==> config.mk <==
export PLATFORM = ihp-sg13g2
export DESIGN_NAME = alu_issue_ctrl
export DESIGN_NICKNAME = d
export VERILOG_FILES = /design/src/rtl/alu_issue_ctrl.sv
export SDC_FILE = /design/constraint.sdc
export NUM_CORES = 1
export LEC_CHECK = 0
export BUFFER_PORTS_ARGS = -buffer_cell sg13g2_buf_2
export CORE_MARGIN = 18
export CORE_UTILIZATION = 50
export DETAILED_ROUTE_END_ITERATION = 6
export PLACE_DENSITY = 0.81
export SLEW_MARGIN = 5
export SYNTH_ARGS = -nofsm -noshare
export SYNTH_HDL_FRONTEND = slang
export SYNTH_SLANG_ARGS = --single-unit
==> constraint.sdc <==
create_clock -name clk -period 9.2 [get_ports clk]
set_clock_uncertainty 0.05 [all_clocks]
set_input_delay 1.84 -clock clk [delete_from_list [all_inputs] [get_ports clk]]
set_output_delay 1.84 -clock clk [all_outputs]
set_load 0.01 [all_outputs]
==> src/rtl/alu_issue_ctrl.sv <==
// alu_issue_ctrl: issue/writeback sequencer that feeds the MiniMicro ALU from a local register file.
// Define ALU_ISSUE_IMM_EN to let req_imm_en select the zero-extended req_imm as operand 2.
module alu_issue_ctrl #(
    parameter int  NREGS  = 8,
    parameter int  DATA_W = 32,
    localparam int IDX_W  = $clog2(NREGS)
) (
    input  logic              clk,
    input  logic              rst,
    input  logic              req_valid,
    output logic              req_ready,
    input  logic [4:0]        req_op,
    input  logic [IDX_W-1:0]  req_rd,
    input  logic [IDX_W-1:0]  req_rn,
    input  logic [IDX_W-1:0]  req_rm,
    input  logic              req_imm_en,
    input  logic [7:0]        req_imm,
    output logic [4:0]        alu_instruction,
    output logic [DATA_W-1:0] alu_num1,
    output logic [DATA_W-1:0] alu_num2,
    input  logic [DATA_W-1:0] alu_result,
    input  logic [3:0]        alu_flags,
    output logic              done_valid,
    output logic [IDX_W-1:0]  done_rd,
    output logic [DATA_W-1:0] done_data,
    output logic              done_err,
    output logic [3:0]        apsr,
    input  logic              wr_en,
    input  logic [IDX_W-1:0]  wr_addr,
    input  logic [DATA_W-1:0] wr_data,
    input  logic [IDX_W-1:0]  dbg_addr,
    output logic [DATA_W-1:0] dbg_data
);

    // state   | meaning
    // IDLE    | ready for a request; operands are read on accept
    // ISSUE   | opcode and operands presented to the ALU
    // CAPTURE | ALU result valid; done pulse, writeback and apsr update
    localparam logic [1:0] S_IDLE    = 2'd0;
    localparam logic [1:0] S_ISSUE   = 2'd1;
    localparam logic [1:0] S_CAPTURE = 2'd2;
    localparam logic [4:0] OP_CMP    = 5'd18;

    logic [1:0]        r_state;
    logic [4:0]        r_op;
    logic [IDX_W-1:0]  r_rd;
    logic              r_illegal;
    logic [DATA_W-1:0] r_opa;
    logic [DATA_W-1:0] r_opb;
    logic [3:0]        r_apsr;
    logic [DATA_W-1:0] r_regs [NREGS];

    logic              w_issue;
    logic              w_capture;
    logic              w_req_illegal;
    logic              w_wb_en;
    logic [DATA_W-1:0] w_opb;

    assign w_issue       = (r_state == S_ISSUE);
    assign w_capture     = (r_state == S_CAPTURE);
    assign w_req_illegal = (req_op == 5'd0) || (req_op > OP_CMP);
    assign w_wb_en       = w_capture && !r_illegal && (r_op != OP_CMP);

`ifdef ALU_ISSUE_IMM_EN
    assign w_opb = req_imm_en ? {{(DATA_W-8){1'b0}}, req_imm} : r_regs[req_rm];
`else
    logic w_unused_imm;
    assign w_unused_imm = ^{req_imm_en, req_imm};
    assign w_opb        = r_regs[req_rm];
`endif

    always_ff @(posedge clk or posedge rst) begin
        if (rst) begin
            r_state   <= S_IDLE;
            r_op      <= '0;
            r_rd      <= '0;
            r_illegal <= 1'b0;
            r_opa     <= '0;
            r_opb     <= '0;
            r_apsr    <= '0;
        end else begin
            case (r_state)
                S_IDLE: begin
                    if (req_valid) begin
                        r_op      <= req_op;
                        r_rd      <= req_rd;
                        r_illegal <= w_req_illegal;
                        r_opa     <= r_regs[req_rn];
                        r_opb     <= w_opb;
                        r_state   <= S_ISSUE;
                    end
                end
                S_ISSUE: r_state <= S_CAPTURE;
                S_CAPTURE: begin
                    if (!r_illegal) r_apsr <= alu_flags;
                    r_state <= S_IDLE;
                end
                default: r_state <= S_IDLE;
            endcase
        end
    end

    // The ALU writeback is the later assignment, so it wins over a same-edge external write.
    always_ff @(posedge clk or posedge rst) begin
        if (rst) begin
            for (int i = 0; i < NREGS; i++) r_regs[i] <= '0;
        end else begin
            if (wr_en) r_regs[wr_addr] <= wr_data;
            if (w_wb_en) r_regs[r_rd] <= alu_result;
        end
    end

    // Instruction 0 outside ISSUE keeps the ALU flags (and carry) stable between ops.
    assign alu_instruction = (w_issue && !r_illegal) ? r_op : 5'd0;
    assign alu_num1        = w_issue ? r_opa : '0;
    assign alu_num2        = w_issue ? r_opb : '0;

    assign req_ready  = (r_state == S_IDLE);
    assign done_valid = w_capture;
    assign done_rd    = w_capture ? r_rd : '0;
    assign done_data  = w_capture ? alu_result : '0;
    assign done_err   = w_capture && r_illegal;
    assign apsr       = r_apsr;
    assign dbg_data   = r_regs[dbg_addr];

endmodule

## Word-level counts from Yosys, hierarchy flattened

Index checks and enable logic that the tools add are counted.

- Input port bits: 101
- RAM bits: 0
- Register bits after elaboration: 335
- Bits in latches: 0
- Word-level logic and storage cells: 69
- Output and inout port bits: 143
- Memories kept: 0
- Memory bits (read-only): 0

- Magnitude comparators: 8
- Reduce and logical (&&, ||, !) cells: 12
- Multiplexer cells: 24
- $mul: 0
- Shift operators: 0
- Bitwise gates (word level): 6
- Equality and inequality tests: 4
- $add $sub $neg: 0
- Divide/modulo/power cells: 0

Operators with widths:

| cell | number |
|---|---|
| 256-bit bitwise mux | 2 |
| 256-bit two-way mux | 2 |
| 32-bit two-way mux | 11 |
| 32-bit binary-select mux with 3-bit select | 3 |
| 32-bit demux with 3-bit select | 2 |
| 4-bit >= comparator, second input constant | 5 |
| 3-bit inverter with 4-bit output | 5 |
| 4-bit by 1-bit < comparator with 1-bit output, second input constant | 2 |
| 1-bit logical AND | 6 |
| 5-bit > comparator, second input constant | 1 |
| 5-bit zero test | 1 |
| 5-bit two-way mux | 1 |
| 5-bit != test, second input constant | 1 |
| 2-bit case mux with 2 select lines | 1 |
| 2-bit AND reduction | 2 |
| 3-bit two-way mux | 1 |
| 2-bit by 1-bit equality test with 1-bit output, second input constant | 1 |
| 2-bit equality test, second input constant | 1 |
| 2-bit zero test | 1 |
| 2-bit two-way mux | 1 |
| 2-bit != test, second input constant | 1 |
| 1-bit zero test | 1 |
| 1-bit logical OR | 1 |
| 1-bit inverter | 1 |

## Logic depth before layout (Yosys ltp)

- Depth after elaboration: 9
- Mapped depth: 7
- Gate-level depth less buffers: 4

## Worst setup path before layout

Ideal clock, no wire load.

- Kind: input-to-output
- Start: in dbg_addr[0]
- End: out dbg_data[0]
- Path buffers: 3
- Data required time: 7,310 ps
- Stages: 5
- Setup slack: 4,623 ps
- Data arrival time: 2,687 ps
- Cells stage by stage: buf_1 -> buf_2 -> buf_2 -> mux4_1 -> mux2_1

- Longest elaborated chain between the ends: 4

RTL lines:

| element | line | text |
|---|---|---|
| from (decl) | 31 | `input logic [IDX_W-1:0] dbg_addr,` |
| 3-bit inverter with 4-bit output (not written as such) | 124 | `assign dbg_data = r_regs[dbg_addr];` |
| 32-bit binary-select mux with 3-bit select | 124 |  |
| 32-bit two-way mux (not written as such) (2 in a row) | 124 |  |
| to (decl) | 32 | `output logic [DATA_W-1:0] dbg_data` |

No other way between the ends. The select of a mux whose other input is x is not followed.

## Worst setup path in the final report

- Start: in dbg_addr[0]
- End: out dbg_data[30]

Same word-level chain as after synthesis.

==> impl_metrics.toml <==
[clock_tree]
cts_resized = 0
cts_hold_buf = 0
cts_tree = "done"
clock_path_buffers = 3
path_clk_slew_ns = 0.02
htree_num_levels = 3
cts.sinks = 335
ctsRootBufferMaster = "buf_16"
cts_setup_buffers = 0
cts_buffers = 51
clk_latency_ns = 0.28

[route]
wl_um = 97540
ant_nets = 0
firstDrtPassIters = 5
initialDrtViolationCount = 1538
route.detailed.drc = 0
post_drt_wl_per_cell_um = 40.46
via_per_inst = 7.420
vias = 17890

[setup_path]
r2r-end = "r_regs[8]"
critPathKind = "input pin to output port"
worstPathCellList = "buf_2 > buf_1 > buf_1 > buf_1 > mux4_1 > mux2_1 > buf_2"
startpoint_type = "input pin"
critPathCaptureType = "output port"
r2r_start = "r_state[1]"
critPathMaxStageDelay_ns = 0.44
cp_max_fo = 8
critPathBufInv = 5
r2r_cells = 9
ff2ff_setup_slack_ns = 6.70
crit_cells = 7
critical-path-top-delay-family = "buffers and inverters"
slowest_stage = "buf_1"
required_ns = 7.31
worstPathArrival_ns = 3.83
crit_top_cell = "buf_1"

[outcome]
status = "complete, no violations"

[synthesis]
synth_area_mm2 = 0.04081
synth_area_leader_cell = "dfrbpq_1"
synth_area_per_cell_um2 = 19.76
seq_area_frac_synth_pct = 40.22
synthFlopType = "dfrbpq_1"
yosys_warnings = 1
mappedNetlistNets = 2166
yosys.cell_count.top_type = "mux2_1"
yosys-top-cells-area = "dfrbpq_1, mux2_1, mux4_1"
synth.top_cell.area_share_pct = 40.22
synth.distinct_cells = 20
synth_common_cells = "mux2_1, dfrbpq_1, o21ai_1, nand2b_1, mux4_1"
netlist_instances = 2065
synth.ff_latch_count = 335

[floorplan]
dieArea_mm2 = 0.1035
ioPinCount = 244
fp-row-count = 75
die_w_um = 321.7
num_tap_cells = 0
die_y_um = 321.7
core-area_mm2 = 0.08083
start_util_pct = 50.48

[final_layout]
nFillCells = 4030
nets = 2507
syn2layout_area_growth_pct = 11.17
drive_above_1_share_pct = 12.15
diodes = 0
fin_area_mm2 = 0.04537
final_cell_count_no_fill = 2411

[timing]
period_needed_ns = 5.722
tns_ns = 0
fmax_mhz = 174.8
relSlewSlack_pct = 64.22
grt_setup_unrepaired = "no"
drv_fanout = 0
maxSlewViolCount = 0
period_share_pct = 62.20
setup_ws_ns = 3.478
worstMarginPinSlew_ns = 0.8971
whs_ns = 0.2280
finalHoldViolCount = 0
setup_violations = 0

[worst_hold_path]
min_from = "r_opa[7]"
min_to = "r_opa[7]"
worstHoldPathCells = 2
hold_path.class = "register to register"

[grt]
grt_pass1_vias = 17490
antenna_found_initial = 0
grt_pass1_wl_um = 143600
track_usage_pct = 12.09
grt_overflow = 0
grt_max_degree = 9

[placed_design]
gp_congestion = 0.5310
dp_hpwl_um = 73250
dp_slack_ns = 3.506
io_buffers = 234
dpl.cell_count = 2353
dpl_cell_area_mm2 = 0.04278

[pwr]
p_leak_nw = 2589
cellPowerDensity_mw_per_mm2 = 132.6
ir_drop_mv = 2.470

[job]
maxCapViolCount = 0
## tightest hold or removal path: stages (launching register included)
cell,delay [ns]
dfrbpq_1,0.17
nand2_1,0.04
o21ai_1,0.04
## stage by stage
step           utilization [%]  power, mW
6_report                 56.13      6.016
3_3_place_gp             52.92      4.539
4_1_cts                  56.13      5.992
2_1_floorplan                -      4.214
5_1_grt                  56.13      6.240
3_5_place_dp             52.92      4.627
## per-layer routing
layer / global-route usage, % / wire length, um / up-vias
Metal5: 0 / 84 / -
Metal3: 18.35 / 41940 / 816
Metal4: 0.6227 / 5750 / 14
Metal1: - / - / 8441
Metal2: 30.67 / 49770 / 8619
## state kept, by name, indices dropped and copies added, names as in the netlist
name / count
r_state: 2
r_regs: 256
r_op: 5
r_opa: 32
r_opb: 32
r_illegal: 1
apsr: 4
r_rd: 3
## area by class of cell
cell class	instances	area (um2)	share of cell area, %
flip-flops and latches	335	16410	36.17
clock buffers	57	2586	5.699
repair buffers	543	4365	9.622
clock inverters	1	5.443	0.01200
inverters	4	21.77	0.04799
multi-input cells	1471	21980	48.44
## logic make-up after synthesis
family	count (synthesis)	synth area share, %
muxes	683	36.63
and+or+nand+nor	465	10.04
DFF	335	40.22
AOI/OAI and AO/OA	323	7.185
buffers and inverters	259	5.927
## worst max path at each step
stage	slack, ns	from	endpoint
6_report	3.48	dbg_addr[0]	dbg_data[30]
5_1_grt	3.44	dbg_addr[0]	dbg_data[30]
4_1_cts	3.51	dbg_addr[0]	dbg_data[30]
3_5_place_dp	3.51	dbg_addr[0]	dbg_data[30]
3_3_place_gp	3.55	dbg_addr[0]	dbg_data[30]
2_1_floorplan	1.46	rst	apsr[0]
## report_power, final
group,switching (mW),internal (mW),total [mW]
clock,0.463,0.900,1.37
sequential,0.378,2.73,3.11
combinational,0.581,0.956,1.54
total,1.42,4.59,6.02
## cell usage in the layout, fill, tap and decap left out
cell type and count:
mux4_1 128, nor2_1 9, nor3_1 1, and2_1 106, buf_16 57, dfrbpq_1 335
inv_1 5, buf_1 309, or4_1 1, or2_1 1, nand2b_1 261, a22oi_1 1
nor2b_2 2, o21ai_1 322, nand4_1 8, buf_2 234, mux2_1 555, nor2b_1 4
nand2_1 72
(Power assumes the default switching activity.)
